### src/rtl/ex5_pkg.sv
// Shared constants for the ex5 memory-mapped LED peripheral.
// Optional broadcast address is enabled by defining EX5_BROADCAST_EN.
package ex5_pkg;

  localparam int unsigned FIELD_W = 2;
  localparam int unsigned FIELD_N = 4;
  localparam int unsigned LED_W   = FIELD_W * FIELD_N;

  // Word addresses (byte address >> 2).
  localparam logic [5:0] LED_F0_ADDR    = 6'h0C;
  localparam logic [5:0] LED_F1_ADDR    = 6'h0D;
  localparam logic [5:0] LED_F2_ADDR    = 6'h0E;
  localparam logic [5:0] LED_F3_ADDR    = 6'h0F;
  localparam logic [5:0] LED_BCAST_ADDR = 6'h10;

  function automatic logic [5:0] field_addr(input int unsigned idx);
    logic [5:0] addr;
    case (idx)
      0:       addr = LED_F0_ADDR;
      1:       addr = LED_F1_ADDR;
      2:       addr = LED_F2_ADDR;
      default: addr = LED_F3_ADDR;
    endcase
    return addr;
  endfunction

endpackage

### src/rtl/ex5_addr_dec.sv
// Combinational address decode producing per-field write enables.
// With EX5_BROADCAST_EN defined, LED_BCAST_ADDR enables every field.
module ex5_addr_dec
  import ex5_pkg::*;
(
  input  logic [7:2]         Add,
  input  logic               Write,
  output logic [FIELD_N-1:0] field_we
);

  logic bcast_hit;

`ifdef EX5_BROADCAST_EN
  assign bcast_hit = (Add == LED_BCAST_ADDR);
`else
  assign bcast_hit = 1'b0;
`endif

  genvar gi;
  generate
    for (gi = 0; gi < FIELD_N; gi++) begin : g_dec
      assign field_we[gi] = Write && ((Add == field_addr(gi)) || bcast_hit);
    end
  endgenerate

endmodule

### src/rtl/ex5.sv
// Write-only LED peripheral: four 2-bit fields loaded from SW by address.
// Define EX5_BROADCAST_EN to make word address 0x10 load all fields at once.
module ex5
  import ex5_pkg::*;
(
  input  logic             Clk,
  input  logic             Reset,
  input  logic [7:2]       Add,
  input  logic [1:0]       SW,
  input  logic             Write,
  output logic [LED_W-1:0] LED
);

  logic [FIELD_N-1:0] field_we;
  logic [LED_W-1:0]   led_q;
  logic [LED_W-1:0]   led_next;

  ex5_addr_dec u_addr_dec (
    .Add      (Add),
    .Write    (Write),
    .field_we (field_we)
  );

  genvar gi;
  generate
    for (gi = 0; gi < FIELD_N; gi++) begin : g_field
      assign led_next[gi*FIELD_W +: FIELD_W] =
        field_we[gi] ? SW : led_q[gi*FIELD_W +: FIELD_W];
    end
  endgenerate

  // Reset has priority over any write in the same cycle.
  always_ff @(posedge Clk) begin
    if (Reset) begin
      led_q <= '0;
    end else begin
      led_q <= led_next;
    end
  end

  assign LED = led_q;

endmodule

### config.mk
export PLATFORM = ihp-sg13g2
export DESIGN_NAME = ex5
export DESIGN_NICKNAME = d
export VERILOG_FILES = /design/src/rtl/ex5_pkg.sv /design/src/rtl/ex5_addr_dec.sv /design/src/rtl/ex5.sv
export SDC_FILE = /design/constraint.sdc
export NUM_CORES = 1
export LEC_CHECK = 0
export BUFFER_PORTS_ARGS = -buffer_cell sg13g2_buf_2
export CORE_AREA = 24 24 87 90
export CTS_BUF_LIST = sg13g2_buf_8
export CTS_CLUSTER_DIAMETER = 50
export DETAILED_ROUTE_END_ITERATION = 12
export DIE_AREA = 0 0 111 114
export PLACE_DENSITY = 0.42
export SLEW_MARGIN = 20
export SYNTH_ARGS = -nofsm -noshare
export SYNTH_HDL_FRONTEND = slang
export SYNTH_SLANG_ARGS = --single-unit
### constraint.sdc
create_clock -name Clk -period 0.95 [get_ports Clk]
set_clock_uncertainty 0.2 [all_clocks]
set_input_delay 0.0475 -clock Clk [delete_from_list [all_inputs] [get_ports Clk]]
set_output_delay 0.0475 -clock Clk [all_outputs]
set_load 0.005 [all_outputs]
==> qor.yml, run 1 <==
grt_pass1_vias: 363
r2r_end: "LED[1]$_SDFFE_PP0P_"
period_needed_ns: 0.886
initial_core_util_pct: 19.6
p_leak_nw: 177
worstSetupPathType: "in -> reg"
p_sw_share_pct: 13.2
dr.first_iter.drc_count: 33
insertion_delay_ns: 0.12
cts_sinks: 8
arrival_ns: 0.69
period_share_pct: 93.3
synth.area.top_cells: "dfrbpq_1, mux2_1, nor2b_1"
wire_per_inst_um: 23.5
diodes: 0
path_buf_inv: 2
worst_slack_ns: 0.0641
largest_reg_flops: 8
drtAntennaViolNets: 0
path_cells: "buf_2 > dlygate4sd3_1 > nor2b_1 > mux2_1"
clk_pin_slew_ns: 0.02
grt_usage_pct: 1.92
regArea_um2: 392
critPathRequiredTime_ns: 0.75
drt_first_pass_iters: 2
setup_viol: 0
power.density_nw_per_um2: 778
synth_top_area_share_pct: 52.6
grt_remaining_overflow: 0
rows: 16
nNetsFinal: 81
clockBufferDepth: 2
ir_drop_uv: 3870
syn_area_per_cell_um2: 19.6
cp-endpoint: "LED[4]$_SDFFE_PP0P_"
core-area_um2: 3800
cts_buffers: 3
cp_top_family: "buffers and inverters"
finalMaxSlewViolations: 0
cap_violations: 0
seq_power_share_pct: 55.9
syn_area_um2: 746
grt_pass1_wl_um: 2400
cp-end-kind: "register"
cts_root_buffer: "buf_8"
totalWireLength_um: 1600
area_growth_pct: 41.4
hpwlAfterDp_um: 1390
htree_levels: 1
hold_path_class: "in -> reg"
maxSlewHeadroom_pct: 92.3
yosys.cell_types.count: 11
nFillCells: 262
route.detailed.drc: 0
worst_pin_slew_ns: 0.194
p_int_uw: 712
cts_tree: "built"
n_tap_cell: 0
cp_slowest_cell: "dlygate4sd3_1"
reg2reg_from: "LED[1]$_SDFFE_PP0P_"
yosysSeqAreaShare_pct: 52.6
max_freq_mhz: 1130
p_switching_uw: 108
ys_warn_count: 1
cp-startpoint: "Reset"
status: "completed"
regToRegSetupSlack_ns: 0.25
grt_setup_unrepaired: "no"
grt_max_degree: 7
syn_inst: 38
worst_path_largest_cell_delay_ns: 0.40
cp.depth: 4
die_x_um: 111
finalPower_uw: 820
multiInputGateArea_um2: 339
drv_fanout: 0
fp.dieArea_um2: 12700
fin_tns_setup_ns: 0
layout-drive-gt1-share_pct: 33.8
p_comb_share_pct: 5.1
place_ws_ns: 0.0237
die_h_um: 114
vias: 328
hold_viol: 0
synth_area_leader_cell: "dfrbpq_1"
ff2ff_path_depth: 2
ys_ff_latch: 8
globalplace.congestion: 0.502
critPathLaunchType: "input pin"
port-buffer-count: 18
routed_via_density: 4.82
p_clk_share_pct: 38.9
ctsResizeCount: 0
critPathMaxFanout: 4
pin_count: 19
antenna_found_initial: 0
-- logic make-up (layout without fill, tap and decap cells) --
kind of cell | count (synthesis) | in the layout | share of synthesized area (%)
DFF | 8 | 8 | 52.6
buffers and inverters | 1 | 24 | 0.973
muxes | 8 | 8 | 19.5
and+or+nand+nor | 20 | 20 | 26.0
other | 1 | 8 | 0.973
-- area by class of cell --
class	instances	share of cell area, %
timing repair buffer	21	18.4
sequential	8	37.2
tie	8	5.51
clock buffer	3	6.71
multi-input combinational	28	32.2
-- tightest hold or removal path: cells and delay by family --
kind                   cells  cell delay, ns
buffers and inverters      1            0.07
muxes                      1            0.12
and+or+nand+nor            1            0.07
-- cell usage in the layout (no fill, tap or decap) --
master	synthesis	routed
and2_1	1	1
and2_2	1	1
and4_1	1	1
buf_1	1	2
buf_2	0	18
buf_8	0	3
dfrbpq_1	8	8
dlygate4sd3_1	0	1
mux2_1	8	8
nand4_1	3	3
nor2_1	1	1
nor2_2	1	1
nor2b_1	12	12
tiehi	1	8
-- stage by stage --
step | util [%] | instances | area, um2 | hold slack (ns)
global placement | 25.4 | 64 | 967 | 0.0824
CTS | 27.7 | 68 | 1050 | 0.0298
finish | 27.7 | 68 | 1050 | 0.0254
floorplan | - | 45 | 797 | 0.00807
detailed placement | 25.4 | 64 | 967 | 0.0850
global route | 27.7 | 68 | 1050 | 0.0527
-- Yosys cell counts --
library cell,number
nor2b_1,12
nor2_2,1
and2_1,1
and4_1,1
mux2_1,8
buf_1,1
nand4_1,3
dfrbpq_1,8
tiehi,1
nor2_1,1
and2_2,1
-- worst min-delay path by stage --
stage / startpoint / slack (ns) / cells past startpoint / endpoint
after floorplan: LED[0]$_SDFFE_PP0P_ / 0.008 / 0 / LED[0]
final: Reset / 0.03 / 3 / LED[3]$_SDFFE_PP0P_
after global routing: Write / 0.05 / 3 / LED[2]$_SDFFE_PP0P_
after CTS: Write / 0.03 / 3 / LED[3]$_SDFFE_PP0P_
after global placement: LED[4]$_SDFFE_PP0P_ / 0.08 / 1 / LED[4]
after detailed placement: LED[4]$_SDFFE_PP0P_ / 0.08 / 1 / LED[4]
-- layer usage --
layer	up-vias	part of all wire [%]	track usage [%]	routed length (um)
Metal1	188	-	-	-
Metal5	-	0	0	0
Metal2	138	49	4.47	788
Metal3	2	51	3.35	807
Metal4	0	0.063	0	1
-- repair_timing --
| action | CTS | global route |
|---|---|---|
| hold buffers | 1 | 0 |
| setup buffers | 0 | 0 |
| hold endpoints to repair | 2 | 0 |
-- power by group through the flow --
| stage | Clock, mW | Sequential (mW) | Combinational (mW) |
|---|---|---|---|
| 3_5_place_dp | 0 | 0.462 | 0.0398 |
| 3_3_place_gp | 0 | 0.462 | 0.0396 |
| 6_report | 0.319 | 0.459 | 0.0422 |
| 5_1_grt | 0.341 | 0.459 | 0.0481 |
| 2_1_floorplan | 0 | 0.462 | 0.0192 |
| 4_1_cts | 0.328 | 0.459 | 0.0426 |
Note: power is estimated with default switching activity, not from simulation.
==> run 2: changes to the inputs <==
--- a/config.mk
+++ b/config.mk
@@ -7,11 +7,12 @@
 export LEC_CHECK = 0
 export BUFFER_PORTS_ARGS = -buffer_cell sg13g2_buf_2
 export CORE_AREA = 24 24 87 90
-export CTS_BUF_LIST = sg13g2_buf_8
+export CTS_BUF_LIST = sg13g2_buf_4 sg13g2_buf_8 sg13g2_buf_16
 export CTS_CLUSTER_DIAMETER = 50
 export DETAILED_ROUTE_END_ITERATION = 12
 export DIE_AREA = 0 0 111 114
 export PLACE_DENSITY = 0.42
+export SKIP_LAST_GASP = 1
 export SLEW_MARGIN = 20
 export SYNTH_ARGS = -nofsm -noshare
 export SYNTH_HDL_FRONTEND = slang
==> qor.yml, run 2 (synthesis gave the netlist of run 1 again) <==
status: "finished, violations left"  # was completed
violations: "hold timing"
cts_buffers: 3  # unchanged
initial_core_util_pct: 19.6  # unchanged
holdPathEnd: "LED[3]$_SDFFE_PP0P_"  # unchanged
drt_first_pass_iters: 2  # unchanged
wire_per_inst_um: 23.5  # about the same
core-area_um2: 3800  # unchanged
stdcell_count: 68  # unchanged
arrival_ns: 0.69  # about the same
reg2reg_from: "LED[1]$_SDFFE_PP0P_"  # unchanged
drv_fanout: 0  # unchanged
cp.depth: 4  # unchanged
critPathLaunchType: "input pin"  # unchanged
critPathMaxFanout: 4  # unchanged
grt_remaining_overflow: 0  # unchanged
clk_pin_slew_ns: 0.04  # was 0.02 ns
area_growth_pct: 37.7  # was 41.4%
route.detailed.drc: 0  # unchanged
hpwlAfterDp_um: 1390  # unchanged
grt_pass1_vias: 363  # unchanged
r2r_end: "LED[1]$_SDFFE_PP0P_"  # unchanged
worstHoldStart: "Reset"  # unchanged
grt_max_degree: 7  # unchanged
n_tap_cell: 0  # unchanged
rows: 16  # unchanged
largest_reg_flops: 8  # unchanged
nNetsFinal: 81  # unchanged
maxSlewHeadroom_pct: 92.3  # unchanged
place_inst: 64  # unchanged
hold_path_class: "in -> reg"  # unchanged
grt_usage_pct: 1.92  # unchanged
period_needed_ns: 0.843  # was 0.886 ns
cts_tree: "built"  # unchanged
cp_top_family: "buffers and inverters"  # unchanged
globalplace.congestion: 0.502  # unchanged
grt_pass1_wl_um: 2400  # unchanged
hold_viol: 8  # was 0
setup_viol: 0  # unchanged
cts_setup_buffers: 0  # unchanged
final_common_cell: "buf_2"  # unchanged
insertion_delay_ns: 0.16  # was 0.12 ns
max_freq_mhz: 1190  # was 1130 MHz
wl_metal2_um: 787  # was 788 um
cts_root_buffer: "buf_4"  # was buf_8
path_cells: "buf_2 > dlygate4sd3_1 > nor2b_1 > mux2_1"  # unchanged
antenna_found_initial: 0  # unchanged
cts_sinks: 8  # unchanged
pin_count: 19  # unchanged
ir_drop_uv: 2530  # was 3870 uV
regToRegSetupSlack_ns: 0.25  # about the same
cap_violations: 0  # unchanged
die_h_um: 114  # unchanged
worstSetupPathType: "in -> reg"  # unchanged
wl_metal3_um: 809  # was 807 um
htree_levels: 1  # unchanged
routed_via_density: 4.85  # was 4.82
p_leak_nw: 177  # about the same
port-buffer-count: 18  # unchanged
grt_setup_unrepaired: "no"  # unchanged
dr.first_iter.drc_count: 37  # was 33
fin_hold_ws_ns: -0.0172  # was 0.0254 ns
vias: 330  # was 328
final_core_util_pct: 27.0  # was 27.7%
cp_slowest_cell: "dlygate4sd3_1"  # unchanged
worst_pin_slew_ns: 0.194  # unchanged
drtAntennaViolNets: 0  # unchanged
ff2ff_path_depth: 2  # unchanged
fp.dieArea_um2: 12700  # unchanged
layout_common_cells: "buf_2, nor2b_1, dfrbpq_1, tiehi, mux2_1"  # unchanged
metal4WireLength_um: 1  # unchanged
die_x_um: 111  # unchanged
layout-drive-gt1-share_pct: 33.8  # unchanged
period_share_pct: 88.8  # was 93.3%
power.density_nw_per_um2: 671  # was 778 nW/um2
cp-end-kind: "register"  # unchanged
path_buf_inv: 2  # unchanged
worst_path_largest_cell_delay_ns: 0.40  # about the same
hold_path_depth: 3  # unchanged
critPathRequiredTime_ns: 0.80  # was 0.75 ns
diodes: 0  # unchanged
totalWireLength_um: 1600  # about the same
clockBufferDepth: 2  # unchanged
fin_tns_setup_ns: 0  # unchanged
finalMaxSlewViolations: 0  # unchanged
run 2: cell types whose count changed in the layout (fill, tap and decap cells not counted):
cell   change
buf_8      -3
buf_4      +3
run 2: power breakdown:
group | switching, mW | internal (mW)
Sequential | 0.000338 | 0.457
Combinational | 0.0202 | 0.0221
Clock | 0.0739 | 0.115
Total | 0.0945 | 0.594
run 2: metal layers:
metal / part of all wire [%] / vias up / track usage (%)
Metal1: - / 189 / -
Metal2: 49 / 139 / 4.47
Metal3: 51 / 2 / 3.35
Metal4: 0.063 / 0 / 0
Metal5: 0 / - / 0
run 2: how the worst max path moves through the flow:
| stage | slack (ns) | end | from |
|---|---|---|---|
| 6_report | 0.11 | LED[4]$_SDFFE_PP0P_ | Reset |
| 2_1_floorplan | 0.14 | LED[0]$_SDFFE_PP0P_ | Add[4] |
| 4_1_cts | 0.10 | LED[4]$_SDFFE_PP0P_ | Reset |
| 5_1_grt | 0.07 | LED[4]$_SDFFE_PP0P_ | Reset |
| 3_3_place_gp | 0.03 | LED[4]$_SDFFE_PP0P_ | Add[3] |
| 3_5_place_dp | 0.02 | LED[4]$_SDFFE_PP0P_ | Add[3] |
run 2: cell type report:
cell class / count / area (um2)
Clock buffer: 3 / 43.5
Tie cell: 8 / 58.1
Timing Repair Buffer: 21 / 194
Sequential cell: 8 / 392
Multi-Input combinational cell: 28 / 339
Fill cell: 265 / 2780
run 2: repair_timing:
action | CTS | global route
endpoints found under the hold margin | 6 | 0
hold buffers | 1 | 0
gates resized for setup | 0 | 0
run 2: per-stage QoR:
| step | hold WS, ns | total power [mW] | area (um2) | setup WS [ns] |
|---|---|---|---|---|
| after floorplan | 0.00807 | 0.481 | 797 | 0.145 |
| after global placement | 0.0824 | 0.502 | 967 | 0.0273 |
| after detailed placement | 0.0850 | 0.502 | 967 | 0.0237 |
| after CTS | -0.0142 | 0.698 | 1030 | 0.102 |
| after global routing | 0.00617 | 0.714 | 1030 | 0.0683 |
| final | -0.0172 | 0.689 | 1030 | 0.107 |
run 2: worst reg2reg max path: cells and delay by family, from the launching register on:
| family | cells | stage delay (ns) |
|---|---|---|
| flops | 1 | 0.18 |
| mux | 1 | 0.10 |
| simple gates | 1 | 0.10 |
==> run 3: changes to the inputs <==
--- a/config.mk
+++ b/config.mk
@@ -11,9 +11,10 @@
 export CTS_CLUSTER_DIAMETER = 50
 export DETAILED_ROUTE_END_ITERATION = 12
 export DIE_AREA = 0 0 111 114
-export PLACE_DENSITY = 0.42
+export PLACE_DENSITY = 0.4
 export SKIP_LAST_GASP = 1
 export SLEW_MARGIN = 20
 export SYNTH_ARGS = -nofsm -noshare
 export SYNTH_HDL_FRONTEND = slang
+export SYNTH_HIERARCHICAL = 1
 export SYNTH_SLANG_ARGS = --single-unit
==> qor.yml, run 3 <==
clk_pin_slew_ns: 0.04  # about the same
synth_xor_area_share_pct: 0  # unchanged
diodes: 0  # unchanged
ys_warn_count: 4  # was 1
final_core_util_pct: 26.8  # was 27.0%
synth_comb_area_leader: "simple AND/OR/NAND/NOR gates"  # unchanged
arrival_ns: 0.70  # was 0.69 ns
routed_via_density: 4.72  # was 4.85
cp-end-kind: "register"  # unchanged
critPathLaunchType: "input pin"  # unchanged
synthMuxAreaShare_pct: 0  # was 19.5%
critPathMaxFanout: 4  # unchanged
metal4WireLength_um: 2  # was 1 um
yosys.cell_types.count: 9  # was 11
clockBufferDepth: 2  # unchanged
die_x_um: 111  # unchanged
power.density_nw_per_um2: 674  # was 671 nW/um2
fin_hold_ws_ns: -0.00335  # was -0.0172 ns
syn_area_um2: 675  # was 746 um2
initial_core_util_pct: 17.7  # was 19.6%
wl_metal2_um: 970  # was 787 um
cp_slowest_cell: "nor4_1"  # was dlygate4sd3_1
rows: 16  # unchanged
antenna_found_initial: 0  # unchanged
hold_viol: 2  # was 8
worst_pin_slew_ns: 0.159  # was 0.194 ns
p_leak_nw: 175  # was 177 nW
grt_remaining_overflow: 0  # unchanged
setup_viol: 0  # unchanged
cts_buffers: 3  # unchanged
cpMostUsedCell: "buf_2"
cts_tree: "built"  # unchanged
ir_drop_uv: 2260  # was 2530 uV
critPathRequiredTime_ns: 0.79  # was 0.80 ns
period_share_pct: 90.0  # was 88.8%
final_common_cell: "buf_2"  # unchanged
area_growth_pct: 50.8  # was 37.7%
cts_setup_buffers: 0  # unchanged
synth_top_area_share_pct: 58.1  # was 52.6%
drt_first_pass_iters: 3  # was 2
max_freq_mhz: 1170  # was 1190 MHz
regToRegSetupSlack_ns: 0.28  # was 0.25 ns
yosysSeqAreaShare_pct: 58.1  # was 52.6%
path_cells: "buf_2 > nand3_1 > nor4_1 > buf_2 > nand2b_1 > a21oi_1"  # was buf_2 > dlygate4sd3_1 > nor2b_1 > mux2_1
synth.area.top_cells: "dfrbpq_1, a21oi_1, nand2b_1"  # was dfrbpq_1, mux2_1, nor2b_1
period_needed_ns: 0.855  # was 0.843 ns
ys_ff_latch: 8  # unchanged
core-area_um2: 3800  # unchanged
insertion_delay_ns: 0.16  # about the same
fp.dieArea_um2: 12700  # unchanged
drv_fanout: 0  # unchanged
fin_tns_setup_ns: 0  # unchanged
dr.first_iter.drc_count: 30  # was 37
ctsResizeCount: 0  # unchanged
place_ws_ns: -0.0579  # was 0.0237 ns
totalWireLength_um: 1730  # was 1600 um
synthTopCellsByCount: "a21oi_1, dfrbpq_1, nand2_1, nand2b_1, nor4_1"  # was nor2b_1, dfrbpq_1, mux2_1
synth_ff_type: "dfrbpq_1"  # unchanged
worst_path_largest_cell_delay_ns: 0.19  # was 0.40 ns
finalMaxSlewViolations: 0  # unchanged
globalplace.congestion: 0.515  # was 0.502
layout-drive-gt1-share_pct: 32.9  # was 33.8%
grt_pass1_vias: 364  # was 363
wire_per_inst_um: 22.8  # was 23.5 um
violations: "hold timing"  # unchanged
synth_compound_area_share_pct: 10.8  # was 0%
grt_max_degree: 9  # was 7
cts_hold_buffers: 3  # was 1
worstSetupPathType: "in -> reg"  # unchanged
pin_count: 19  # unchanged
die_h_um: 114  # unchanged
synth_simple_gate_area_share_pct: 28.5  # was 26.0%
htree_levels: 1  # unchanged
largest_reg_flops: 8  # unchanged
status: "finished, violations left"  # unchanged
grt_setup_unrepaired: "no"  # unchanged
worst_slack_ns: 0.0948  # was 0.107 ns
port-buffer-count: 18  # unchanged
grt_usage_pct: 2.06  # was 1.92%
grt_pass1_wl_um: 2560  # was 2400 um
syn_area_per_cell_um2: 16.5  # was 19.6 um2
hpwlAfterDp_um: 1460  # was 1390 um
nNetsFinal: 89  # was 81
drtAntennaViolNets: 0  # unchanged
wl_metal3_um: 761  # was 809 um
vias: 359  # was 330
finalPower_uw: 687  # was 689 uW
route.detailed.drc: 0  # unchanged
hold_path_class: "in -> reg"  # unchanged
cts_sinks: 8  # unchanged
cap_violations: 0  # unchanged
maxSlewHeadroom_pct: 93.7  # was 92.3%
syn_inst: 41  # was 38
cts_root_buffer: "buf_4"  # unchanged
synth_area_leader_cell: "dfrbpq_1"  # unchanged
n_tap_cell: 0  # unchanged
## run 3: layout make-up
type                    instances  area (um2)
inverters                       2        10.9
flip-flops and latches          8         392
clock buffers                   3        43.5
multi-input cells              30         265
tie cells                       8        58.1
repair buffers                 25         249
fillers                       284        2790
## run 3: cells by family (layout without fill, tap and decap cells)
group / after synthesis / after routing
other: 1 / 8
AND/OR/NAND/NOR: 22 / 22
AO/OA/AOI/OAI: 8 / 8
buffers and inverters: 2 / 30
flip-flops: 8 / 8
## run 3: routing by layer
metal / vias to the layer above / track usage, % / part of all wire [%]
Metal1: 208 / - / -
Metal2: 149 / 5.17 / 56
Metal3: 2 / 3.32 / 44
Metal4: 0 / 0 / 0.12
Metal5: - / 0 / 0
## run 3: worst max-delay path, delay by kind of cell
kind	cells	cell delay, ns
compound gates	1	0.06
buf+inv	2	0.18
simple gates	3	0.41
## run 3: worst paths after layout
check | startpoint | endpoint | cells past startpoint
worst max-delay path | Add[4] | LED[7]$_SDFFE_PP0P_ | 6
worst min-delay path | Add[2] | LED[5]$_SDFFE_PP0P_ | 5
worst max register to register | LED[4]$_SDFFE_PP0P_ | LED[4]$_SDFFE_PP0P_ | 2
worst min register to register | LED[2]$_SDFFE_PP0P_ | LED[2]$_SDFFE_PP0P_ | 2
## run 3: power by group
group | internal [mW] | switching (mW)
Sequential | 0.457 | 0.000407
Clock | 0.115 | 0.0742
Combinational | 0.0207 | 0.0188
## run 3: through the flow
stage,cell area [um2],std cells
finish,1020,76
global route,1020,76
CTS,1020,76
detailed placement,925,70
global placement,925,70
floorplan,726,48
